This run uses the IHP SG13G2 PDK with a modified .lib file. The gates' delay, capacitance and power values were changed, so the results differ from those of the original IHP SG13G2. The other PDK files (.lef, .gds, wire RC) are unchanged.

`config.mk`:
```
export PLATFORM = ihp-sg13g2
export DESIGN_NAME = elevator_dispatcher_flat
export DESIGN_NICKNAME = d
export VERILOG_FILES = /design/src/rtl/elevator_dispatcher_if.sv /design/src/rtl/elevator_dispatcher.sv /design/src/flat_wrapper.sv
export SDC_FILE = /design/constraint.sdc
export NUM_CORES = 1
export LEC_CHECK = 0
export ABC_CLOCK_PERIOD_IN_PS = 2400
export BUFFER_PORTS_ARGS = -buffer_cell sg13g2_buf_2
export CAP_MARGIN = 15
export CORE_UTILIZATION = 58
export CTS_BUF_LIST = sg13g2_buf_4
export DETAILED_ROUTE_END_ITERATION = 6
export GPL_ROUTABILITY_DRIVEN = 0
export LIB_FILES = /design/modified/sg13g2_stdcell_typ_1p20V_25C.lib
export PLACE_DENSITY = 0.85
export RECOVER_POWER = 100
export SYNTH_ARGS = -nofsm -noshare
export SYNTH_HDL_FRONTEND = slang
export SYNTH_SLANG_ARGS = --single-unit
```
`constraint.sdc`:
```
create_clock -name clk -period 2.4 [get_ports clk]
set_clock_uncertainty 0.1 [all_clocks]
set_input_delay 0 -clock clk [delete_from_list [all_inputs] [get_ports clk]]
set_output_delay 0 -clock clk [all_outputs]
set_load 0.01 [all_outputs]
```
`src/rtl/elevator_dispatcher_if.sv`:
```
// Request/clear handshake and car status between the call latch, the dispatcher and the displays.
interface elevator_dispatcher_if;
    logic       tick;
    logic [7:0] req_level;
    logic [7:0] clr_pulse;
    logic [2:0] floor;
    logic       dir_up;
    logic       moving;
    logic       door_open;

    modport master (
        input  tick, req_level,
        output clr_pulse, floor, dir_up, moving, door_open
    );

    modport slave (
        output tick, req_level,
        input  clr_pulse, floor, dir_up, moving, door_open
    );
endinterface

```
`src/rtl/elevator_dispatcher.sv`:
```
// Elevator car dispatcher: serves latched floor calls and returns one-cycle clear pulses.
// Optional DOOR_REOPEN_EN: a new press at the open floor restarts the door timer in place.
module elevator_dispatcher #(
    parameter int TRAVEL_TICKS = 2,
    parameter int DOOR_TICKS   = 3,
    parameter int CNT_W        = 4
) (
    input  logic                 clk,
    input  logic                 rst_n,
    elevator_dispatcher_if.master bus
);
    localparam logic [2:0] S_IDLE   = 3'd0;
    localparam logic [2:0] S_UP     = 3'd1;
    localparam logic [2:0] S_DOWN   = 3'd2;
    localparam logic [2:0] S_ARRIVE = 3'd3;
    localparam logic [2:0] S_DOOR   = 3'd4;

    logic [2:0]       r_state, w_state_nx;
    logic [2:0]       r_floor, w_floor_nx;
    logic             r_dir_up, w_dir_nx;
    logic [CNT_W-1:0] r_cnt, w_cnt_nx;
    logic [7:0]       r_clr, w_clr_nx;
    logic             r_moving, r_door;
    logic             w_above, w_below, w_here;
    logic             w_travel_done, w_door_done, w_reopen;

    always_comb begin
        w_above = 1'b0;
        w_below = 1'b0;
        for (int i = 0; i < 8; i++) begin
            if (3'(i) > r_floor) w_above = w_above | bus.req_level[i];
            if (3'(i) < r_floor) w_below = w_below | bus.req_level[i];
        end
    end

    assign w_here        = bus.req_level[r_floor];
    assign w_travel_done = bus.tick && (r_cnt == CNT_W'(TRAVEL_TICKS - 1));
    assign w_door_done   = bus.tick && (r_cnt == CNT_W'(DOOR_TICKS - 1));

    // While a clear pulse is outstanding the latch has not yet dropped the bit,
    // so 'here' is only trusted as a fresh press once r_clr is back to zero.
`ifdef DOOR_REOPEN_EN
    assign w_reopen = (r_clr == 8'h00) && w_here;
`else
    assign w_reopen = 1'b0;
`endif

    always_comb begin
        w_state_nx = r_state;
        w_floor_nx = r_floor;
        w_dir_nx   = r_dir_up;
        w_cnt_nx   = bus.tick ? r_cnt + CNT_W'(1) : r_cnt;
        w_clr_nx   = 8'h00;
        case (r_state)
            S_IDLE: begin
                if (w_here)                      w_state_nx = S_DOOR;
                else if (r_dir_up && w_above)    w_state_nx = S_UP;
                else if (!r_dir_up && w_below)   w_state_nx = S_DOWN;
                else if (w_above) begin
                    w_state_nx = S_UP;
                    w_dir_nx   = 1'b1;
                end else if (w_below) begin
                    w_state_nx = S_DOWN;
                    w_dir_nx   = 1'b0;
                end
            end
            S_UP: begin
                if (w_travel_done) begin
                    w_state_nx = S_ARRIVE;
                    w_floor_nx = (r_floor == 3'd7) ? r_floor : r_floor + 3'd1;
                end
            end
            S_DOWN: begin
                if (w_travel_done) begin
                    w_state_nx = S_ARRIVE;
                    w_floor_nx = (r_floor == 3'd0) ? r_floor : r_floor - 3'd1;
                end
            end
            S_ARRIVE: begin
                if (w_here)                      w_state_nx = S_DOOR;
                else if (r_dir_up && w_above)    w_state_nx = S_UP;
                else if (!r_dir_up && w_below)   w_state_nx = S_DOWN;
                else                             w_state_nx = S_IDLE;
            end
            S_DOOR: begin
                if (w_reopen) begin
                    w_cnt_nx = '0;
                    w_clr_nx = 8'h01 << r_floor;
                end else if (w_door_done) begin
                    w_state_nx = S_IDLE;
                end
            end
            default: w_state_nx = S_IDLE;
        endcase
        // Every state entry restarts the tick count, so an entry-edge tick is dropped.
        if (w_state_nx != r_state) w_cnt_nx = '0;
        if (w_state_nx == S_DOOR && r_state != S_DOOR) w_clr_nx = 8'h01 << r_floor;
    end

    always_ff @(posedge clk or negedge rst_n) begin
        if (!rst_n) begin
            r_state  <= S_IDLE;
            r_floor  <= 3'd0;
            r_dir_up <= 1'b1;
            r_cnt    <= '0;
            r_clr    <= 8'h00;
            r_moving <= 1'b0;
            r_door   <= 1'b0;
        end else begin
            r_state  <= w_state_nx;
            r_floor  <= w_floor_nx;
            r_dir_up <= w_dir_nx;
            r_cnt    <= w_cnt_nx;
            r_clr    <= w_clr_nx;
            r_moving <= (w_state_nx == S_UP) || (w_state_nx == S_DOWN);
            r_door   <= (w_state_nx == S_DOOR);
        end
    end

    assign bus.clr_pulse = r_clr;
    assign bus.floor     = r_floor;
    assign bus.dir_up    = r_dir_up;
    assign bus.moving    = r_moving;
    assign bus.door_open = r_door;
endmodule

```
`src/flat_wrapper.sv`:
```
// flat-port wrapper written by rule: the top's interface ports become plain ports
module elevator_dispatcher_flat 
#(
    parameter int TRAVEL_TICKS = 2,
    parameter int DOOR_TICKS   = 3,
    parameter int CNT_W        = 4
)
  (clk, rst_n, bus_tick, bus_req_level, bus_clr_pulse, bus_floor, bus_dir_up, bus_moving, bus_door_open);
  elevator_dispatcher_if bus_i ();
  input  logic clk;
  input  logic rst_n;
  input wire logic [$bits(bus_i.tick)-1:0] bus_tick;
  input wire logic [$bits(bus_i.req_level)-1:0] bus_req_level;
  output wire logic [$bits(bus_i.clr_pulse)-1:0] bus_clr_pulse;
  output wire logic [$bits(bus_i.floor)-1:0] bus_floor;
  output wire logic [$bits(bus_i.dir_up)-1:0] bus_dir_up;
  output wire logic [$bits(bus_i.moving)-1:0] bus_moving;
  output wire logic [$bits(bus_i.door_open)-1:0] bus_door_open;
  assign bus_i.tick = bus_tick;
  assign bus_i.req_level = bus_req_level;
  assign bus_clr_pulse = bus_i.clr_pulse;
  assign bus_floor = bus_i.floor;
  assign bus_dir_up = bus_i.dir_up;
  assign bus_moving = bus_i.moving;
  assign bus_door_open = bus_i.door_open;
  elevator_dispatcher #(.TRAVEL_TICKS(TRAVEL_TICKS), .DOOR_TICKS(DOOR_TICKS), .CNT_W(CNT_W)) u_core (.clk(clk), .rst_n(rst_n), .bus(bus_i));
endmodule
```
`ihp-sg13g2_excerpts/config.mk`:
```
# From ihp-sg13g2/config.mk (excerpt)
# A value set with ?= is a default, which the design's own settings replace.
export DONT_USE_CELLS += \
sg13g2_lgcp_1 \
sg13g2_sighold \
sg13g2_slgcp_1 \
sg13g2_dfrbp_2
export IO_PLACER_V ?= Metal2
export IO_PLACER_H ?= Metal3
export CORE_MARGIN ?= 17.5
export PLACE_DENSITY ?= 0.65
export MIN_ROUTING_LAYER    ?= Metal2
export MAX_ROUTING_LAYER    ?= Metal5
```
`ihp-sg13g2_excerpts/tech.lef`:
```
# From ihp-sg13g2/lef/sg13g2_tech.lef (excerpt)
LAYER Metal1
  TYPE ROUTING ;
  DIRECTION HORIZONTAL ;
  PITCH 0.42 ;
  WIDTH 0.16 ;
END Metal1
LAYER Metal2
  TYPE ROUTING ;
  DIRECTION VERTICAL ;
  PITCH 0.48 ;
  WIDTH 0.20 ;
END Metal2
LAYER Metal3
  TYPE ROUTING ;
  DIRECTION HORIZONTAL ;
  PITCH 0.42 ;
  WIDTH 0.20 ;
END Metal3
LAYER Metal4
  TYPE ROUTING ;
  DIRECTION VERTICAL ;
  PITCH 0.48 ;
  WIDTH 0.20 ;
END Metal4
LAYER Metal5
  TYPE ROUTING ;
  DIRECTION HORIZONTAL ;
  PITCH 0.42 ;
  WIDTH 0.20 ;
END Metal5
# From ihp-sg13g2/lef/sg13g2_stdcell.lef (excerpt)
SITE CoreSite
  CLASS CORE ;
  SIZE 0.48 BY 3.78 ;
END CoreSite
```
`ihp-sg13g2_excerpts/setRC.tcl`:
```
# From ihp-sg13g2/setRC.tcl (excerpt)
# Resistance in kohm and capacitance in pF, per um of wire. Final timing uses extracted values instead.
set_layer_rc -layer Metal2 -resistance 2.53519E-03 -capacitance 1.69121E-04
set_layer_rc -layer Metal3 -resistance 1.54329E-03 -capacitance 1.82832E-04
set_layer_rc -layer Metal4 -resistance 6.31424E-04 -capacitance 1.66454E-04
set_layer_rc -layer Metal5 -resistance 6.84051E-04 -capacitance 8.57431E-05
set_wire_rc -signal -resistance 2.07259E-03 -capacitance 1.73072E-04
set_wire_rc -clock -resistance 2.48603E-03 -capacitance 1.44812E-04
```
`ihp-sg13g2_excerpts/modified/cells.lib`:
```
/* modified .lib (not the original values) */
/* An excerpt, not the whole library; the values are the modified ones that the flow read. It holds,
   for a selection of cell families, the type with the most total area after synthesis of run 1.
   Some cells of the worst setup path after layout of run 1 are included. Some of that path's arcs
   have their delay table, with only the index points near the path's slews and loads. Of an arc's
   conditions, only those that set its delay on the path are kept. Further tables are examples, with
   their first few index points only. Other cells, attributes and tables are omitted. */
/* /design/modified/sg13g2_stdcell_typ_1p20V_25C.lib (modified) */
library (sg13g2_stdcell_typ_1p20V_25C) {
  delay_model : table_lookup;
  capacitive_load_unit (1,pf);
  leakage_power_unit : "1pW";
  time_unit : "1ns";
  voltage_unit : "1V";
  input_threshold_pct_fall : 50;
  input_threshold_pct_rise : 50;
  nom_voltage : 1.2;
  output_threshold_pct_fall : 50;
  output_threshold_pct_rise : 50;
  slew_lower_threshold_pct_fall : 20;
  slew_lower_threshold_pct_rise : 20;
  slew_upper_threshold_pct_fall : 80;
  slew_upper_threshold_pct_rise : 80;
  power_lut_template (POWER_7x7ds1) {
    variable_1 : input_transition_time;
    variable_2 : total_output_net_capacitance;
  }
  lu_table_template (TIMING_DELAY_7x7ds1) {
    variable_1 : input_net_transition;
    variable_2 : total_output_net_capacitance;
  }
  power_lut_template (passive_POWER_7x1ds1) {
    variable_1 : input_transition_time;
  }
  cell (sg13g2_a21o_1) {
    area : 12.7008;
    cell_leakage_power : 83.8969;
    pin (X) {
      direction : "output";
      function : "((A1*A2)+B1)";
      timing () {
        related_pin : "A2";
        timing_sense : positive_unate;
        timing_type : combinational;
        when : "!B1";
        cell_fall (TIMING_DELAY_7x7ds1) {
          index_1 ("0.0186, 0.0966, 0.174, 0.3294");
          index_2 ("0.001, 0.0234, 0.039");
          values ( \
            "0.139769, 0.229396, 0.279686", \
            "0.183208, 0.273749, 0.323953", \
            "0.213439, 0.305893, 0.35651", \
            "0.258554, 0.355242, 0.406437" \
          );
        }
      }
      internal_power () {
        related_pin : "B1";
        rise_power (POWER_7x7ds1) {
          index_1 ("0.0186, 0.0966, 0.174");
          index_2 ("0.001, 0.0234");
          values ( \
            "0.0050972, 0.00543658", \
            "0.00480683, 0.00509486", \
            "0.00481261, 0.00500443" \
          );
        }
      }
    }
    pin (A1) {
      direction : "input";
      capacitance : 0.00187513;
    }
    pin (A2) {
      direction : "input";
      capacitance : 0.00193706;
    }
    pin (B1) {
      direction : "input";
      capacitance : 0.00181582;
    }
  }
  cell (sg13g2_and4_1) {
    area : 14.5152;
    cell_leakage_power : 68.359;
    pin (X) {
      direction : "output";
      function : "(A*B*C*D)";
      timing () {
        related_pin : "A";
        timing_sense : positive_unate;
        timing_type : combinational;
        cell_rise (TIMING_DELAY_7x7ds1) {
          index_1 ("0.0966, 0.174");
          index_2 ("0.001, 0.0234, 0.039");
          values ( \
            "0.211474, 0.334297, 0.401163", \
            "0.247585, 0.371756, 0.439067" \
          );
        }
      }
    }
    pin (A) {
      direction : "input";
      capacitance : 0.0020854;
    }
    pin (B) {
      direction : "input";
      capacitance : 0.0021963;
    }
    pin (C) {
      direction : "input";
      capacitance : 0.00219225;
    }
    pin (D) {
      direction : "input";
      capacitance : 0.00219925;
    }
  }
  cell (sg13g2_buf_1) {
    area : 7.2576;
    pin (X) {
      direction : "output";
      function : "A";
      timing () {
        related_pin : "A";
        timing_sense : positive_unate;
        timing_type : combinational;
        cell_fall (TIMING_DELAY_7x7ds1) {
          index_1 ("0.0186, 0.0966, 0.174");
          index_2 ("0.0234, 0.039, 0.0648");
          values ( \
            "0.126232, 0.167046, 0.234197", \
            "0.166299, 0.207189, 0.274394", \
            "0.191253, 0.232271, 0.299655" \
          );
        }
      }
    }
    pin (A) {
      direction : "input";
      capacitance : 0.00208232;
    }
  }
  cell (sg13g2_buf_16) {
    area : 45.36;
    cell_leakage_power : 568.01;
    pin (X) {
      direction : "output";
      function : "A";
    }
    pin (A) {
      direction : "input";
      capacitance : 0.0156859;
    }
  }
  cell (sg13g2_dfrbpq_1) {
    area : 48.9888;
    cell_leakage_power : 234.837;
    pin (Q) {
      direction : "output";
      function : "IQ";
      timing () {
        related_pin : "CLK";
        timing_sense : non_unate;
        timing_type : rising_edge;
        cell_fall (TIMING_DELAY_7x7ds1) {
          index_1 ("0.0186, 0.0966");
          index_2 ("0.001, 0.0234, 0.039");
          values ( \
            "0.197485, 0.267671, 0.311976", \
            "0.245624, 0.315972, 0.360452" \
          );
        }
      }
    }
    pin (CLK) {
      direction : "input";
      capacitance : 0.00193878;
      internal_power () {
        rise_power (passive_POWER_7x1ds1) {
          index_1 ("0.0186, 0.0966, 0.174");
          values ( \
            "0.00729089, 0.00703593, 0.00705335" \
          );
        }
      }
    }
    pin (D) {
      direction : "input";
      capacitance : 0.000993734;
    }
    pin (RESET_B) {
      direction : "input";
      capacitance : 0.00356066;
    }
    ff (IQ,IQN) {
      clear : "RESET_B'";
      clocked_on : "CLK";
      next_state : "D";
    }
  }
  cell (sg13g2_inv_1) {
    area : 5.4432;
    cell_leakage_power : 30.8716;
    pin (Y) {
      direction : "output";
      function : "!(A)";
      timing () {
        related_pin : "A";
        timing_sense : negative_unate;
        timing_type : combinational;
        cell_rise (TIMING_DELAY_7x7ds1) {
          index_1 ("0.0186, 0.0966, 0.174");
          index_2 ("0.001, 0.0234");
          values ( \
            "0.0269398, 0.111215", \
            "0.0521818, 0.166866", \
            "0.0647917, 0.210949" \
          );
        }
      }
    }
    pin (A) {
      direction : "input";
      capacitance : 0.00298215;
    }
  }
  cell (sg13g2_mux2_1) {
    area : 18.144;
    cell_leakage_power : 100.999;
    pin (X) {
      direction : "output";
      function : "(!S*A0)+(S*A1)";
      timing () {
        related_pin : "A0";
        timing_sense : positive_unate;
        timing_type : combinational;
        cell_rise (TIMING_DELAY_7x7ds1) {
          index_1 ("0.0186, 0.0966, 0.174");
          index_2 ("0.001, 0.0234, 0.039");
          values ( \
            "0.1112, 0.2106, 0.27308", \
            "0.161187, 0.261055, 0.32367", \
            "0.195202, 0.296327, 0.359144" \
          );
        }
      }
    }
    pin (A0) {
      direction : "input";
      capacitance : 0.00191858;
    }
    pin (A1) {
      direction : "input";
      capacitance : 0.00199038;
    }
    pin (S) {
      direction : "input";
      capacitance : 0.00348471;
    }
  }
  cell (sg13g2_nand2_1) {
    area : 7.2576;
    cell_leakage_power : 67.4338;
    pin (Y) {
      direction : "output";
      function : "!(A*B)";
      timing () {
        related_pin : "A";
        timing_sense : negative_unate;
        timing_type : combinational;
        cell_rise (TIMING_DELAY_7x7ds1) {
          index_1 ("0.0186, 0.0966");
          index_2 ("0.001, 0.0234");
          values ( \
            "0.0281703, 0.107707", \
            "0.0541949, 0.160596" \
          );
        }
      }
    }
    pin (A) {
      direction : "input";
      capacitance : 0.00216445;
    }
    pin (B) {
      direction : "input";
      capacitance : 0.00223359;
    }
  }
  cell (sg13g2_nor2_1) {
    area : 7.2576;
    cell_leakage_power : 30.6817;
    pin (Y) {
      direction : "output";
      function : "!(A+B)";
      internal_power () {
        related_pin : "B";
        rise_power (POWER_7x7ds1) {
          index_1 ("0.0186, 0.0966, 0.174");
          index_2 ("0.001, 0.0234, 0.039");
          values ( \
            "0.00167468, 0.00198792, 0.0019898", \
            "0.00161214, 0.00179802, 0.00182465", \
            "0.00172767, 0.00178143, 0.00179571" \
          );
        }
      }
    }
    pin (A) {
      direction : "input";
      capacitance : 0.00316231;
    }
    pin (B) {
      direction : "input";
      capacitance : 0.00303582;
    }
  }
  cell (sg13g2_nor4_2) {
    area : 21.7728;
    pin (Y) {
      direction : "output";
      function : "!(A+B+C+D)";
      timing () {
        related_pin : "C";
        timing_sense : negative_unate;
        timing_type : combinational;
        cell_rise (TIMING_DELAY_7x7ds1) {
          index_1 ("0.0186, 0.0966");
          index_2 ("0.001, 0.0468, 0.078");
          values ( \
            "0.0759364, 0.3042, 0.457287", \
            "0.095587, 0.325882, 0.479432" \
          );
        }
      }
    }
    pin (A) {
      direction : "input";
      capacitance : 0.00598924;
    }
    pin (B) {
      direction : "input";
      capacitance : 0.00594585;
    }
    pin (C) {
      direction : "input";
      capacitance : 0.00589894;
    }
    pin (D) {
      direction : "input";
      capacitance : 0.00575533;
    }
  }
  cell (sg13g2_o21ai_1) {
    area : 9.072;
    cell_leakage_power : 62.0536;
    pin (Y) {
      direction : "output";
      function : "!((A1+A2)*B1)";
      timing () {
        related_pin : "A2";
        timing_sense : negative_unate;
        timing_type : combinational;
        cell_fall (TIMING_DELAY_7x7ds1) {
          index_1 ("0.0186, 0.0966, 0.174");
          index_2 ("0.001, 0.0234, 0.039");
          values ( \
            "0.0389292, 0.132336, 0.195881", \
            "0.0619399, 0.167054, 0.231419", \
            "0.0745186, 0.195675, 0.263093" \
          );
        }
      }
    }
    pin (A1) {
      direction : "input";
      capacitance : 0.00300068;
    }
    pin (A2) {
      direction : "input";
      capacitance : 0.00297313;
    }
    pin (B1) {
      direction : "input";
      capacitance : 0.00285657;
    }
  }
  cell (sg13g2_or2_1) {
    area : 9.072;
    cell_leakage_power : 68.937;
    pin (X) {
      direction : "output";
      function : "(A+B)";
      timing () {
        related_pin : "A";
        timing_sense : positive_unate;
        timing_type : combinational;
        cell_rise (TIMING_DELAY_7x7ds1) {
          index_1 ("0.0186, 0.0966, 0.174");
          index_2 ("0.001, 0.0234");
          values ( \
            "0.0597487, 0.129681", \
            "0.0991422, 0.16963", \
            "0.124547, 0.195956" \
          );
        }
      }
    }
    pin (A) {
      direction : "input";
      capacitance : 0.00175281;
    }
    pin (B) {
      direction : "input";
      capacitance : 0.00163096;
    }
  }
  cell (sg13g2_xnor2_1) {
    area : 14.5152;
    cell_leakage_power : 142.18;
    pin (Y) {
      direction : "output";
      function : "!(A^B)";
      timing () {
        related_pin : "A";
        timing_sense : non_unate;
        timing_type : combinational;
        cell_rise (TIMING_DELAY_7x7ds1) {
          index_1 ("0.0186, 0.0966");
          index_2 ("0.001, 0.0234");
          values ( \
            "0.0500444, 0.171502", \
            "0.0753828, 0.201096" \
          );
        }
      }
    }
    pin (A) {
      direction : "input";
      capacitance : 0.00489096;
    }
    pin (B) {
      direction : "input";
      capacitance : 0.00442683;
    }
  }
}
```
The following results are with the modified .lib, not the original.
== Yosys cells after proc, flatten, opt, wreduce, memory -nomap -nowiden ==
Index checks and enable logic that the tools add are counted.

* Logic and storage cells: 109
* Input bits: 11
* Output and inout bits: 14
* Bits in registers: 21

* Equal/unequal tests: 16
* $add $sub $neg: 3
* Reductions and logical operators: 15
* Bitwise logic cells: 15
* Shift-type cells: 1
* Magnitude comparators: 15
* Mux-type cells: 37

{| class="wikitable"
|+ Operators with widths
! operator !! number
|-
| 2-to-1 mux 3 bit || 13
|-
| 2-to-1 mux 1 bit || 17
|-
| > comparator 3 bit, first input constant || 4
|-
| bitwise OR 1 bit || 12
|-
| case mux 3 bit (4 select lines) || 1
|-
| AND reduction 5 bit || 2
|-
| equality test 3 x 2 -> 1 bit, second input constant || 3
|-
| equality test 3 bit, second input constant || 3
|-
| < comparator 3 bit, first input constant || 3
|-
| 2-to-1 mux 4 bit || 2
|-
| 2-to-1 mux 8 bit || 1
|-
| << shifter 1 x 3 -> 8 bit, first input constant || 1
|-
| equality test 3 x 1 -> 1 bit, second input constant || 2
|-
| > comparator 2 x 3 -> 1 bit, first input constant || 2
|-
| logical NOT 3 bit || 2
|-
| < comparator 1 x 3 -> 1 bit, first input constant || 2
|-
| < comparator 2 x 3 -> 1 bit, first input constant || 2
|-
| case mux 3 bit (2 select lines) || 1
|-
| nonzero test 2 bit || 3
|-
| logical AND 1 bit || 5
|-
| adder 4 x 1 -> 4 bit, second input constant || 1
|-
| equality test 4 x 1 -> 1 bit, second input constant || 1
|-
| equality test 4 x 2 -> 1 bit, second input constant || 1
|-
| < comparator 3 x 4 -> 1 bit, second input constant || 1
|-
| other kinds (13) || 17
|}

== Longest topological paths before layout ==
Gate-level depths: netlist of run 1.

* Depth in word-level cells: 23
* Mapped depth: 8
* Mapped depth without buffers: 6

== Worst setup path before layout of run 1 ==
Ideal clock, no wire load.

* Path kind: register to register
* Start: register u_core.r_floor[1], in the netlist u_core.bus.floor[1]
* End: register u_core.r_cnt[0]
* Stages on the path, launching flop included: 8
* Library setup time: 0.160 ns
* Path buffers: 1
* Required time: 2.140 ns
* Slack: 0.535 ns
* Arrival: 1.605 ns
* Cells stage by stage: dfrbpq_1 buf_16 mux2_1 a22oi_1 nand3_1 a21o_1 a22oi_1 and4_1

* Cells in the longest elaborated chain, start to end: 22
* Elaborated cells on any way between the ends: 56
* Those cells by class: order compare (14); eq/ne (1); mux (26); bitwise (12); reduce/logical (3)

{| class="wikitable"
|+ Ends and longest elaborated chain
! item !! RTL line !! RTL
|-
| start: declaration || elevator_dispatcher.sv:19 || <nowiki>logic [2:0] r_floor, w_floor_nx;</nowiki>
|-
| start signal: assignment || elevator_dispatcher.sv:111 || <nowiki>r_floor <= w_floor_nx;</nowiki>
|-
| < comparator 1 x 3 -> 1 bit || elevator_dispatcher.sv:32 || <nowiki>if (3'(i) < r_floor) w_below = w_below | bus.req_level[i];</nowiki>
|-
| 2-to-1 mux 1 bit || elevator_dispatcher.sv:32 ||
|-
| bitwise OR 1 bit || elevator_dispatcher.sv:32 ||
|-
| 2-to-1 mux 1 bit || elevator_dispatcher.sv:32 ||
|-
| bitwise OR 1 bit || elevator_dispatcher.sv:32 ||
|-
| 2-to-1 mux 1 bit || elevator_dispatcher.sv:32 ||
|-
| bitwise OR 1 bit || elevator_dispatcher.sv:32 ||
|-
| 2-to-1 mux 1 bit || elevator_dispatcher.sv:32 ||
|-
| (+6 left out) || - ||
|-
| 2-to-1 mux 3 bit || elevator_dispatcher.sv:62 || <nowiki>end else if (w_below) begin</nowiki>
|-
| 2-to-1 mux 3 bit || elevator_dispatcher.sv:59 || <nowiki>else if (w_above) begin</nowiki>
|-
| 2-to-1 mux 3 bit || elevator_dispatcher.sv:58 || <nowiki>else if (!r_dir_up && w_below) w_state_nx = S_DOWN;</nowiki>
|-
| 2-to-1 mux 3 bit || elevator_dispatcher.sv:57 || <nowiki>else if (r_dir_up && w_above) w_state_nx = S_UP;</nowiki>
|-
| 2-to-1 mux 3 bit || elevator_dispatcher.sv:56 || <nowiki>if (w_here) w_state_nx = S_DOOR;</nowiki>
|-
| case mux 3 bit (4 select lines) (*) || elevator_dispatcher.sv:54 || <nowiki>case (r_state)</nowiki>
|-
| != test 3 bit (*) || elevator_dispatcher.sv:96 || <nowiki>if (w_state_nx != r_state) w_cnt_nx = '0;</nowiki>
|-
| 2-to-1 mux 4 bit / nonzero test 2 bit (equally long branches) || - ||
|-
| end signal: assignment || elevator_dispatcher.sv:113 || <nowiki>r_cnt <= w_cnt_nx;</nowiki>
|-
| end: declaration || elevator_dispatcher.sv:21 || <nowiki>logic [CNT_W-1:0] r_cnt, w_cnt_nx;</nowiki>
|}

Every way passes the cells marked *; elsewhere a longest branch is shown, timed or not. The select of a mux whose other input is x is not followed.
A chain may end at the register's enable or synchronous reset.

== Worst setup path in the final report of run 1 ==
Same ends and word-level chain as after synthesis.

== Use of the excerpt's cells after synthesis of run 1 ==
{| class="wikitable"
|+ Cells by type
! cell type !! number !! area (um2)
|-
| dfrbpq_1 || 20 || 979.8
|-
| a21o_1 || 9 || 114.3
|-
| nor2_1 || 15 || 108.9
|-
| xnor2_1 || 7 || 101.6
|-
| and4_1 || 6 || 87.1
|-
| nand2_1 || 12 || 87.1
|-
| mux2_1 || 4 || 72.6
|-
| o21ai_1 || 7 || 63.5
|-
| buf_16 || 1 || 45.4
|-
| inv_1 || 6 || 32.7
|-
| buf_1 || 4 || 29.0
|-
| nor4_2 || 1 || 21.8
|-
| or2_1 || 2 || 18.1
|-
| types not in the excerpt (17) || 67 || 700.1
|-
| all cells || 161 || 2461.9
|}

== Worst setup path after layout of run 1, arc by arc ==
Extracted parasitics: loads include the wires, and delays are computed at the effective capacitance, not at the whole load.

* Path kind: register to register
* Clock arrival at the launching flip-flop: 0.2126 ns

{| class="wikitable"
|+ Arc by arc
! cell type !! timing arc !! transitions !! wire delay to the input (ns) !! slew at the input (ns) !! output load (pF) !! cell delay (ns) !! arrival at the output (ns)
|-
| dfrbpq_1 || CLK -> Q || rise -> fall || 0.0000 || 0.0428 || 0.0312 || 0.3044 || 0.5170
|-
| buf_1 || A -> X || fall -> fall || 0.0004 || 0.1291 || 0.0248 || 0.1805 || 0.6979
|-
| a21o_1 || A2 -> X || fall -> fall || 0.0001 || 0.0981 || 0.0037 || 0.1948 || 0.8928
|-
| a221oi_1 || A2 -> Y || fall -> rise || 0.0000 || 0.0412 || 0.0226 || 0.4455 || 1.3383
|-
| a21o_1 || A2 -> X || rise -> rise || 0.0006 || 0.4680 || 0.0064 || 0.3072 || 1.6461
|-
| o21ai_1 || A2 -> Y || rise -> fall || 0.0001 || 0.0675 || 0.0100 || 0.0938 || 1.7400
|-
| nor4_2 || C -> Y || fall -> rise || 0.0001 || 0.0826 || 0.0107 || 0.1408 || 1.8810
|-
| and4_1 || A -> X || rise -> rise || 0.0000 || 0.1278 || 0.0018 || 0.2302 || 2.1112
|}

* Arrival: 2.1112 ns
* Required time: 2.3516 ns
* Slack: 0.2404 ns

The following results are with the modified .lib, not the original.
==> results of run 1 <==
==> tightest hold or removal path, delay by kind of cell <==
kind / cells / cell delay [ps]
AND/OR/NAND/NOR: 1 / 130
buffers and inverters: 1 / 90
XOR/XNOR: 1 / 70
==> sequential cells by signal, indices dropped and copies added (netlist names) <==
register,flops
u_core.bus.door_open,1
u_core.r_state,2
u_core.bus.moving,1
u_core.r_cnt,4
u_core.bus.clr_pulse,8
u_core.bus.dir_up,1
u_core.bus.floor,3
==> cell usage after synthesis <==
cell type        number
sg13g2_inv_1          6
sg13g2_nand2b_1       6
sg13g2_nor4_1         3
sg13g2_xor2_1         2
sg13g2_buf_2          3
sg13g2_o21ai_1        7
sg13g2_nand3_1        8
sg13g2_a22oi_1        7
sg13g2_and3_1         2
sg13g2_nor3_1         7
sg13g2_mux2_1         4
sg13g2_nor2b_1        6
sg13g2_a21oi_1        6
sg13g2_or2_1          2
sg13g2_nand3b_1       1
sg13g2_buf_16         1
sg13g2_or4_1          1
sg13g2_a21o_1         9
sg13g2_nand2_1       12
sg13g2_xnor2_1        7
sg13g2_nand4_1        5
sg13g2_buf_1          4
sg13g2_dfrbpq_1      20
sg13g2_a221oi_1       4
sg13g2_and4_1         6
sg13g2_and2_1         4
sg13g2_nor4_2         1
sg13g2_buf_8          1
sg13g2_nor2_1        15
sg13g2_nand2_2        1
==> report_power, final <==
part | internal [mW] | switching [mW] | total [mW]
registers | 0.378 | 0.0498 | 0.428
logic | 0.177 | 0.315 | 0.491
clock network | 0.0433 | 0.0531 | 0.0964
==> cells in the final DEF (no fill, tap or decap), drive strengths merged <==
cell and n:
buf 40, dfrbpq 20, nor2 15, nand2 13
a21o 9, nand3 8, a22oi 7, nor3 7
o21ai 7, xnor2 7, inv 6, nor2b 6
a21oi 6, nand2b 6, and4 6, nand4 5
mux2 4, and2 4, a221oi 4, nor4 4
or2 2, and3 2, xor2 2, or4 1
nand3b 1, dlygate4sd3 1
==> cell type report <==
class | instances | area [µm²] | area share
inverters | 6 | 32.7 | 0.0121
flip-flops and latches | 20 | 980 | 0.363
clock buffers | 5 | 72.6 | 0.0269
repair buffers | 36 | 287 | 0.106
multi-input cells | 126 | 1320 | 0.491
==> logic make-up after synthesis <==
group	share of synthesized area
XOR/XNOR	0.0531
AO/OA/AOI/OAI	0.149
AND/OR/NAND/NOR	0.307
flip-flops	0.398
multiplexers	0.0295
buffers and inverters	0.0641
==> routing by layer <==
metal,vias to the layer above,global-route usage
Metal1,658,-
Metal4,0,0.000498
Metal3,52,0.102
Metal2,555,0.188
Metal5,-,0
==> stage by stage <==
stage	hold slack, ps	power, mW	cell area, µm²	cells
2_1_floorplan	24.2	0.793	2460	161
3_3_place_gp	150	0.899	2630	187
3_5_place_dp	154	0.918	2630	187
4_1_cts	9.30	1.02	2720	193
5_1_grt	20.4	1.12	2700	193
6_report	22.0	1.02	2700	193
==> what timing repair did <==
| action | CTS | global route |
|---|---|---|
| hold buffers | 1 | 0 |
| setup endpoints to repair | 0 | 0 |
| gates resized for setup | 0 | 0 |
| setup buffers | 0 | 0 |
| endpoints found under the hold margin | 4 | 0 |
==> worst max-delay path by stage <==
| stage | start | end | slack (ps) |
|---|---|---|---|
| 6_report | u_core.bus.floor[1]$_DFFE_PN0P_ | u_core.r_cnt[0]$_DFFE_PN0P_ | 240 |
| 3_3_place_gp | u_core.bus.floor[1]$_DFFE_PN0P_ | u_core.r_cnt[0]$_DFFE_PN0P_ | 350 |
| 3_5_place_dp | u_core.bus.floor[1]$_DFFE_PN0P_ | u_core.r_cnt[2]$_DFFE_PN0P_ | 260 |
| 5_1_grt | u_core.bus.floor[1]$_DFFE_PN0P_ | u_core.r_cnt[0]$_DFFE_PN0P_ | 60 |
| 2_1_floorplan | u_core.bus.floor[1]$_DFFE_PN0P_ | u_core.r_cnt[0]$_DFFE_PN0P_ | 530 |
| 4_1_cts | u_core.bus.floor[1]$_DFFE_PN0P_ | u_core.r_cnt[2]$_DFFE_PN0P_ | 230 |
==> results.txt, run 1 <==
* Synth Warn #: 1
* Cells after Synth: 161
- The endpoint identified for the worst register-to-register timing path is u_core.r_cnt[0]$_DFFE_PN0P_.
- Num tapcells: 0
- The clock drives 20 sinks.
- Origin of the worst min-delay path: bus_tick
* Via total after detailed routing: 1265
- Count of pins on the block boundary: 25
- Fin worst setup slack: 240 ps
* Setup violations, final: 0
- After synthesis the netlist holds a flip-flop and latch count of 20.
* Final Core Density: 0.688
- Clock tree from TritonCTS: done
* Hold Crit Class: input pin to register
* Vertical die dimension: 100 µm
* Kind of end point of the critical path: register
* Run status: complete, no violations
- Max-slew violation count: 0
- Min cycle time layout: 2160 ps
- In this run the tightest slew margin relative to its limit is 0.813.
- In this run the standard cell core region covers 3920 µm².
- Along the worst hold path, the cell count comes to 3.
- Share of post-route cells with drive strength above 1: 0.0829
- CTS clock-pin slew for the worst setup and hold paths: 40 ps
* Horizontal extent of the die: 100 µm
- The number of global-route vias before repair is 1236.
* Sink of the worst hold path: u_core.r_cnt[0]$_DFFE_PN0P_
- DR WL/cell: 23.3 µm
* Port Buffers: 24
- In this run the number of cells on the critical path is 7.
* Slew at the pin closest to its max-slew limit: 468 ps
- Antenna-violating nets left: 0
* Crit-path max cell delay: 450 ps
* Initial Utilization: 0.628
- Residual DRC count: 0
- Fin crit share: 0.900
* Portion of the post-synthesis area used by sequential elements: 0.398
* Drt initial violations: 106
- Critical path buffer and inverter count: 1
* Dominant cell type by count on the critical path: sg13g2_a21o_1
* Routed wire length on Metal3: 1960 µm
- Ranking of synthesized cells by area: sg13g2_dfrbpq_1 (40%), sg13g2_a21o_1 (4.6%), sg13g2_nor2_1 (4.4%)
- Crit Path Class: register to register
* Pin count of the biggest net entering global routing: 9
- The worst-case IR drop observed on VDD is 2690 µV.
* Leakage power of the design: 51.6 nW
- Summed over all layers, the global routing overflow is 0.
- In the global route stage, overall resource usage came out at 0.0699.
* Global-route wire length before repair: 7520 µm
- In this run the register-to-register setup slack is 240 ps.
- The H-tree was split into 2 levels.
- Total detailed-routing wirelength: 4500 µm
- From synthesis to final layout, the design area changed by 9.51%.
* Number of diodes added for antenna fixing: 0
- Of the post-synthesis cell area, the dominant cell type holds 0.398.
- Of all nets on the critical path, the largest fanout is 7.
- Number of max-fanout violations in the final report: 0
* Data required time at the worst endpoint: 2350 ps
- The largest individual stage delay along the critical path comes from the cell sg13g2_a221oi_1.
* Number of library cell types mapped by synthesis: 30
* Final HPWL from detailed placement: 3680 µm
- Synthesis produced a netlist with a net count of 172.
- The floorplan has 16 rows.
- Reg-to-reg startpoint: u_core.bus.floor[1]$_DFFE_PN0P_
- Of all cell types, the one taking the most synthesized area is sg13g2_dfrbpq_1.
- Drt first pass iters: 4
- In this run the clock root is driven by a sg13g2_buf_4.
- F_max: 0.463 GHz
* Final hold violation count: 0
* Vias per Instance: 6.55
* List of cells traversed by the critical path: buf_1 -> a21o_1 -> a221oi_1 -> a21o_1 -> o21ai_1 -> nor4_2 -> and4_1
- CP delay by family, top: compound AO/OA/AOI/OAI gates
- After the last flow step, the layout net total stands at 206.
- WP data arrival: 2110 ps
* RSZ-0062 raised after global routing: no
* Overall die area: 10000 µm²
- Cell count of the worst reg-to-reg path: 7
- Buffer levels on the longest clock path: 2
* Post-synthesis instance area: 2460 µm²
- The later pin in the worst-skew pair is clocked with a latency of 210 ps.
* Mean instance size in the synthesized netlist: 15.3 µm²
* Power density over cell area: 377 nW/µm²
* Number of max-cap violations: 0
- Post-placement setup slack: 263 ps
- The filler cells instantiated in the layout total 219.
* Number of antenna violations at the first check in global routing: 0
- Wire length on Metal4: 246 µm
* Highest routing layer actually used: Metal4
- Buffers inserted during clock tree synthesis total 5.
- Startpoint kind of the worst setup timing path: register
* Total negative slack: 0 ps
- In the final routing, the length of wire on Metal2 measures 2290 µm.
Power figures use the tool's default switching activity.
==> run 2, diff against run 1 <==
ABC_AREA = 1   (was unset)
CORE_UTILIZATION = 57   (was 58)
PLACE_DENSITY = 0.84   (was 0.85)
The following results are with the modified .lib, not the original.
==> run 2 against run 1 <==
  * Utilization shrank 2.9 points
  * Register-to-register slack gained 230 ps
  * Sequential cell count is the same
  * Global-route usage shrank 1.0 points
  * First-iteration DRC count shrank 44%
  * Non-clock buffer count shrank 6
  * Design area shrank 6.3%
  * Synthesized cell count grew 3.7%
  * Critical path depth grew 9
  * Largest cell class unchanged
  * Largest power group unchanged
==> results.txt, run 2 <==
- Run status: complete, no violations
* Area occupied by multi-input gates: 1060 µm² (-20%)
* Min cycle time layout: 1930 ps (-234 ps)
- DR WL/cell: 18.2 µm (-22%)
- The total area of sequential cells was 980 µm² (unchanged).
- The max capacitance violation total is 0 (unchanged).
- Total Nets Final: 213 (+3.4%)
* Pin count of the biggest net entering global routing: 9 (unchanged)
- Wire length on Metal4: 52 µm (-79%)
- The leakage power came to 55.4 nW (+7.5%).
* Switching share of power: 0.426 (+0.0146)
* Portion of the post-synthesis area used by sequential elements: 0.424 (+0.0256)
- Relative contribution of sequential cells to total power: 0.435 (+0.014)
- The clock power share was 0.097 (+0.002).
- On the critical path, the stage with the largest delay is an instance of sg13g2_dfrbpq_1.
* Number of antenna violations at the first check in global routing: 0 (unchanged)
* Origin of the worst min-delay path: bus_req_level[7]
- Crit Path Class: register to register
- In the layout the commonest cells are sg13g2_nor2_1 (35), sg13g2_inv_1 (24), sg13g2_nor2b_1 (20), sg13g2_dfrbpq_1 (20), sg13g2_buf_1 (19).
- The global routing usage on Metal4 was 0 (-0.000498).
- The number of search-and-repair iterations in the first detailed-routing pass was 4 (unchanged).
- GR Metal2 Demand/Resource: 0.157 (-0.0316)
* Area overhead of the layout relative to synthesis: 9.18%
- Overall global routing resource usage: 0.0594 (-0.0105)
* Mean instance size in the synthesized netlist: 13.9 µm² (-9.4%)
* Hold slack: 73.5 ps (+51.5 ps)
- R2R setup slack: 470 ps (+230 ps)
* H-tree depth: 2 (unchanged)
- The total net switching power was 0.427 mW (+2.2%).
- GRT Residual Overflow: 0 (unchanged)
- The average vias per placed instance is 5.42 (-17%).
- The top-area cell type share of the netlist area is 0.424 (+0.0256).
- After global routing, the most crowded layer is Metal2.
- The height of the die is 98.7 µm (-1.4%).
- Cells after Synth: 167 (+3.7%)
* Predominant post-synthesis flop cell: sg13g2_dfrbpq_1
- The synthesized net count came to 178 (+3.5%).
* Endpoint of the most critical register-to-register path: u_core.r_cnt[3]$_DFFE_PN0P_
- Clock tree root buffer cell: sg13g2_buf_4
* Slew at the pin closest to its max-slew limit: 269 ps (-199 ps)
- The via count came to 1084 (-14%).
- Pint: 0.575 mW (-3.8%)
- Clock Sink Count: 20 (unchanged)
* Site Rows: 16 (unchanged)
- Cts-stage hold buffer count: 2 (+1)
- Source-to-sink clock delay at the later pin of the worst-skew pair: 210 ps (about the same)
- The most critical setup path has its startpoint at u_core.bus.floor[2]$_DFFE_PN0P_.
* Worst supply voltage drop on vdd: 2940 µV (+9.5%)
- The total negative setup slack was 0 ps (unchanged).
* Global-route wire length before repair: 6240 µm (-17%)
- The clock-pin slew on the worst setup and hold paths came to 40 ps (about the same).
* Count of pins on the block boundary: 25 (unchanged)
- The standard cell core area was 3830 µm² (-2.2%).
- The detailed-routing wirelength on Metal2 was 2030 µm (-12%).
- The area of the mapped netlist was 2310 µm² (-6.0%).
- Most frequent cell after synthesis: sg13g2_nor2_1
* Port Buffers: 24 (unchanged)
* Setup violations, final: 0 (unchanged)
- The startpoint identified for the worst register-to-register timing path is u_core.bus.floor[2]$_DFFE_PN0P_.
* Num tapcells: 0 (unchanged)
* Crit-path max cell delay: 280 ps (-170 ps)
- Cell count of the worst reg-to-reg path: 16 (+9)
* List of cells traversed by the critical path: buf_1 -> nand2_1 -> nor2_1 -> o21ai_1 -> nand2b_1 -> nor2_1 -> inv_1 -> nor3_2 -> nor2_1 -> nor2_1 -> nor2b_1 -> nor2b_1 -> nor2_1 -> nor2b_1 -> nand2_2 -> nor2b_1
* Largest register FFs: 8 (unchanged)
- Cell accounting for the most synthesized area: sg13g2_dfrbpq_1
* Largest fanout of any net on the critical path: 8 (+1)
- The number of remaining DRC errors came to 0 (unchanged).
* Horizontal extent of the die: 98.7 µm (-1.4%)
- Number of library cell types mapped by synthesis: 22 (-27%)
- The tightest min-delay check is of the input pin to register type.
- Number of fill cells in the layout: 219 (unchanged)
- The core occupancy in the finished layout is 0.659 (-0.0289).
* Data required time at the worst endpoint: 2360 ps (about the same)
* Startpoint kind of the worst setup timing path: register
* Synth Warn #: 1 (unchanged)
* Buffer levels on the longest clock path: 2 (unchanged)
- The number of antenna cells inserted was 0 (unchanged).
- RSZ-0062 raised after global routing: no
* Max-slew violation count: 0 (unchanged)
- The final wirelength was 3640 µm (-19%).
* Post-synth top cells: sg13g2_nor2_1 (32), sg13g2_inv_1 (22), sg13g2_dfrbpq_1 (20), sg13g2_nor2b_1 (19), sg13g2_nor3_1 (16)
- Flip-flop and latch count after synthesis: 20 (unchanged)
- Dominant cell type by count on the critical path: sg13g2_nor2_1
- The number of global-route vias before repair came to 1083 (-12%).
- Gates resized, CTS repair: 0 (unchanged)
- Power density over cell area: 397 nW/µm² (+5.3%)
- Following the worst setup path forward leads to its endpoint at u_core.r_cnt[3]$_DFFE_PN0P_.
- The worst setup path is captured at a register.
- Overall die area: 9740 µm² (-2.9%)
- The proportion of layout cells with a drive suffix above 1 came to 0.130 (+0.0471).
- Fin crit share: 0.802 (-0.0974)
* Number of max-fanout violations in the final report: 0 (unchanged)
- The routed length on Metal3 was 1560 µm (-20%).
- Number of buffers created by CTS: 5 (unchanged)
- The relative contribution of combinational cells to total power came to 0.468 (-0.016).
- Final HPWL from detailed placement: 3050 µm (-17%)
- The total chip power is 1.00 mW (-1.3%).
* Clock tree from TritonCTS: done
- Max-slew headroom: 0.893 (+0.0795)
- Final hold violation count: 0 (unchanged)
- F_max: 0.519 GHz (+12%)
- Initial Utilization: 0.604 (-0.0245)
- The Metal3 track demand over resource in global routing was 0.0893 (-0.0124).
- The final antenna-violating net count is 0 (unchanged).
- Most common cell after layout, fill and taps aside: sg13g2_nor2_1
- By area the synthesized netlist is led by sg13g2_dfrbpq_1 (42%), sg13g2_nor2_1 (10%), sg13g2_nor2b_1 (7.5%).
- Drt initial violations: 59 (-44%)
* Post-CTS setup buffer count: 0 (unchanged)
* WP data arrival: 1880 ps (-230 ps)
[run 2: cell types whose count changed after synthesis, moves of 5 or more]
| cell | before | now |
|---|---|---|
| sg13g2_nand2b_1 | 6 | 1 |
| sg13g2_a22oi_1 | 7 | 2 |
| sg13g2_nand4_1 | 5 | 0 |
| sg13g2_nor2_2 | 0 | 5 |
| sg13g2_nand2_2 | 1 | 6 |
| sg13g2_nor2b_1 | 6 | 19 |
| sg13g2_nor2_1 | 15 | 32 |
| sg13g2_nor3_1 | 7 | 16 |
| sg13g2_inv_1 | 6 | 22 |
| sg13g2_a21o_1 | 9 | 0 |
| sg13g2_and4_1 | 6 | 0 |
[run 2: cell families (layout without fill, tap and decap cells)]
| kind of cell | Yosys count | after routing | synth area share |
|---|---|---|---|
| buf+inv | 29 | 62 | 0.111 |
| simple gates | 98 | 98 | 0.369 |
| flops | 20 | 20 | 0.424 |
| compound gates | 13 | 13 | 0.0525 |
| xor+xnor | 7 | 7 | 0.0439 |
[run 2: metal layers]
metal / part of all wire / vias to the layer above
Metal5: 0 / -
Metal2: 0.56 / 467
Metal3: 0.43 / 12
Metal4: 0.014 / 0
Metal1: - / 605
[run 2: power groups by stage]
stage	combinational [mW]	sequential, mW	clock [mW]
floorplan	0.387	0.441	0
global placement	0.469	0.439	0
detailed placement	0.486	0.443	0
CTS	0.490	0.440	0.102
global route	0.545	0.447	0.114
finish	0.469	0.436	0.0971
[run 2: worst min-delay path by stage]
stage                                              endpoint  slack [ps]  cells past startpoint
after floorplan           u_core.bus.clr_pulse[0]$_DFF_PN0_          20                      0
after global placement          u_core.r_cnt[0]$_DFFE_PN0P_         140                      3
after detailed placement        u_core.r_cnt[0]$_DFFE_PN0P_         130                      3
after CTS                     u_core.bus.dir_up$_DFFE_PN1P_          60                      5
after global routing          u_core.bus.dir_up$_DFFE_PN1P_          80                      5
final                         u_core.bus.dir_up$_DFFE_PN1P_          70                      5
[run 2: area by class of cell]
class,count,share of cell area
Clock buffer,5,0.0287
Multi-Input combinational cell,118,0.419
Timing Repair Buffer,30,0.0999
Sequential cell,20,0.388
Inverter,27,0.0647
[run 2: worst max-delay path: cells and delay by family (launching register included)]
family                 cells  cell delay, ps
AO/OA/AOI/OAI              1             100
AND/OR/NAND/NOR           13             980
buffers and inverters      2             300
flip-flops                 1             280
[run 2: stage by stage]
step           setup slack (ps)  std cells  instance area (µm²)
6_report                    474        200                 2530
5_1_grt                     215        200                 2530
4_1_cts                     600        200                 2570
3_3_place_gp                707        193                 2470
3_5_place_dp                623        193                 2470
2_1_floorplan               884        167                 2310
==> run 3, diff against run 2 <==
ABC_CLOCK_PERIOD_IN_PS = 1900   (was 2400)
clock period = 1.9 ns   (was 2.4 ns; I/O delays follow)
The following results are with the modified .lib, not the original.
==> run 3 against run 2 <==
  * Sequential cell count stayed put
  * Register-to-register slack got worse by 280 ps
  * Sequential share of layout area decreased by 0.35 points
  * Via count is 6.4% higher
  * First-iteration DRC count grew 17%
  * Critical path type unchanged
==> results.txt, run 3 (synthesized netlist as in run 2, its figures left out) <==
- Largest register FFs: 8 (unchanged)
* Final Core Density: 0.668 (+0.00852)
- Critical path buffer and inverter count: 2 (unchanged)
- The DRC violation total after the first TritonRoute iteration came to 69 (+17%).
* Overall die area: 9740 µm² (unchanged)
- The clock sink count is 20 (unchanged).
- Residual DRC count: 0 (unchanged)
- The max capacitance violation total was 0 (unchanged).
- Area overhead of the layout relative to synthesis: 10.6%
* Cell count of the worst reg-to-reg path: 14 (-2)
- Global-route wire length before repair: 6800 µm (+8.9%)
- The highest attainable clock frequency was 0.587 GHz (+13%).
- The number of pins exceeding their max-slew limit in the final report came to 0 (unchanged).
- List of cells traversed by the critical path: buf_1 -> nor2_2 -> inv_2 -> nor2_2 -> nor2b_1 -> nor2_1 -> nand3_1 -> nand2_2 -> nor2b_2 -> nand2_2 -> nand2_2 -> xnor2_1 -> nand2_2 -> nor2b_1
- The inserted tap cell count came to 0 (unchanged).
- Placeable Area: 3830 µm² (unchanged)
- The worst-case register-to-register setup slack was 200 ps (-280 ps).
* Kind of end point of the critical path: register
- The count of buffers inserted at the top-level ports was 24 (unchanged).
- The total chip power was 1.30 mW (+30%).
- Vertical die dimension: 98.7 µm (unchanged)
- The run finished with clean final reports.
- The number of antenna cells inserted is 0 (unchanged).
* Overall global routing resource usage: 0.0646 (+0.00520)
* Reg-to-reg startpoint: u_core.bus.floor[1]$_DFFE_PN0P_
- DR WL/cell: 20.1 µm (+10%)
- Most common cell after layout, fill and taps aside: sg13g2_nor2_1
- The final setup violation count came to 0 (unchanged).
- The headroom to the max-slew limit came to 0.890 (-0.00246).
- Clock tree root buffer cell: sg13g2_buf_4
- Antenna-violating nets left: 0 (unchanged)
- Number of cells on the worst hold path: 5 (unchanged)
- Horizontal extent of the die: 98.7 µm (unchanged)
* CTS clock-pin slew for the worst setup and hold paths: 40 ps (about the same)
- Crit Path Class: register to register
- RSZ-0062 raised after global routing: no
- The final wirelength is 4040 µm (+11%).
* Drt first pass iters: 4 (unchanged)
* Slew at the pin closest to its max-slew limit: 275 ps (+6.17 ps)
* Commonest cells after routing, fill and taps aside: sg13g2_nor2_1 (33), sg13g2_inv_1 (21), sg13g2_nor2b_1 (20)
- Share of post-route cells with drive strength above 1: 0.184 (+0.0541)
- Dominant cell type by count on the critical path: sg13g2_nand2_2
- The maximum buffer depth of the clock tree came to 2 (unchanged).
- The remaining global-route overflow came to 0 (unchanged).
- Count of pins on the block boundary: 25 (unchanged)
* Power density over cell area: 510 nW/µm² (+29%)
- Vias per Instance: 5.74 (+5.8%)
- Post-CTS setup buffer count: 0 (unchanged)
- CP delay by family, top: simple AND/OR/NAND/NOR gates
- The arrival time reported for the critical path endpoint came to 1670 ps (-210 ps).
* Total Nets Final: 214 (+0.47%)
- Number of buffers created by CTS: 5 (unchanged)
* Data required time at the worst endpoint: 1860 ps (-500 ps)
- The delay of the slowest cell on the worst path is 310 ps (+30 ps).
- Vias in the first global route: 1158 (+6.9%)
- Endpoint of the most critical register-to-register path: u_core.r_cnt[2]$_DFFE_PN0P_
- The HPWL after detailed placement is 3310 µm (+8.6%).
- The via count is 1153 (+6.4%).
* Number of max-fanout violations in the final report: 0 (unchanged)
- The maximum ir drop on the vdd rail is 2940 µV (about the same).
- In this run the worst hold path is classified as input pin to register.
- The site row count was 16 (unchanged).
- The worst setup path is launched from a register.
- Source-to-sink clock delay at the later pin of the worst-skew pair: 220 ps (about the same)
* Sink of the worst hold path: u_core.bus.dir_up$_DFFE_PN1P_
- Number of antenna violations at the first check in global routing: 0 (unchanged)
- The leakage power is 53.7 nW (-3.1%).
- The pin count of the biggest net entering global routing was 9 (unchanged).
* Initial Utilization: 0.604 (unchanged)
* Fin crit share: 0.897 (+0.0949)
- The maximum fanout count along the critical path was 7 (-1).
* Min cycle time layout: 1700 ps (-221 ps)
- The total negative setup slack came to 0 ps (unchanged).
- The hold violation count in the final report came to 0 (unchanged).
- The slowest stage of the critical path is the sg13g2_dfrbpq_2 cell.
- The worst hold path begins at bus_req_level[7].
- H-tree depth: 2 (unchanged)
- Clock tree from TritonCTS: done
==> run 3: cell count changes in the layout (fill, tap and decap cells not counted), sizes merged <==
| cell | delta |
|---|---|
| buf | +1 |
==> run 3: cell type report <==
class | count | area (µm²)
flip-flops and latches | 20 | 983
repair buffers | 31 | 265
inverters | 27 | 169
fillers | 214 | 1270
multi-input cells | 118 | 1070
clock buffers | 5 | 72.6
==> run 3: metal layers <==
metal / vias to the layer above / global-route usage / wire length (µm)
Metal4: 0 / 0.00154 / 210
Metal1: 606 / - / -
Metal2: 510 / 0.174 / 2130
Metal5: - / 0 / 0
Metal3: 37 / 0.0936 / 1700
==> run 3: timing repair <==
item / in CTS / in global routing
hold endpoints to repair: 7 / 0
hold buffers: 2 / 0
endpoints found under the setup margin: 0 / 4
gates resized for setup: 0 / 4
==> run 3: power by group <==
| group | internal, mW | switching (mW) |
|---|---|---|
| clock network | 0.0547 | 0.0726 |
| logic | 0.198 | 0.422 |
| registers | 0.485 | 0.0732 |
==> run 3: worst max-delay path by stage <==
stage          depth (start not counted)                          end                       startpoint  slack (ps)
2_1_floorplan                         16  u_core.r_cnt[0]$_DFFE_PN0P_  u_core.bus.floor[2]$_DFFE_PN0P_         380
3_3_place_gp                          15  u_core.r_cnt[1]$_DFFE_PN0P_  u_core.bus.floor[2]$_DFFE_PN0P_         210
3_5_place_dp                          15  u_core.r_cnt[2]$_DFFE_PN0P_  u_core.bus.floor[2]$_DFFE_PN0P_         140
4_1_cts                               15  u_core.r_cnt[2]$_DFFE_PN0P_  u_core.bus.floor[2]$_DFFE_PN0P_         120
5_1_grt                               16  u_core.r_cnt[2]$_DFFE_PN0P_  u_core.bus.floor[1]$_DFFE_PN0P_          50
6_report                              14  u_core.r_cnt[2]$_DFFE_PN0P_  u_core.bus.floor[1]$_DFFE_PN0P_         200
==> run 3: tightest hold or removal path, delay by kind of cell <==
family,cells,cell delay (ps)
compound gates,1,80
simple gates,3,190
buf+inv,1,70
==> run 3: metrics by stage <==
| step | setup WS (ps) | area [µm²] | hold slack, ps | cells |
|---|---|---|---|---|
| final | 195 | 2560 | 68.8 | 201 |
| after global placement | 214 | 2480 | 135 | 194 |
| after global routing | 47.2 | 2560 | 105 | 201 |
| after floorplan | 384 | 2310 | 24.2 | 167 |
| after detailed placement | 141 | 2480 | 140 | 194 |
| after CTS | 120 | 2580 | 59.6 | 201 |
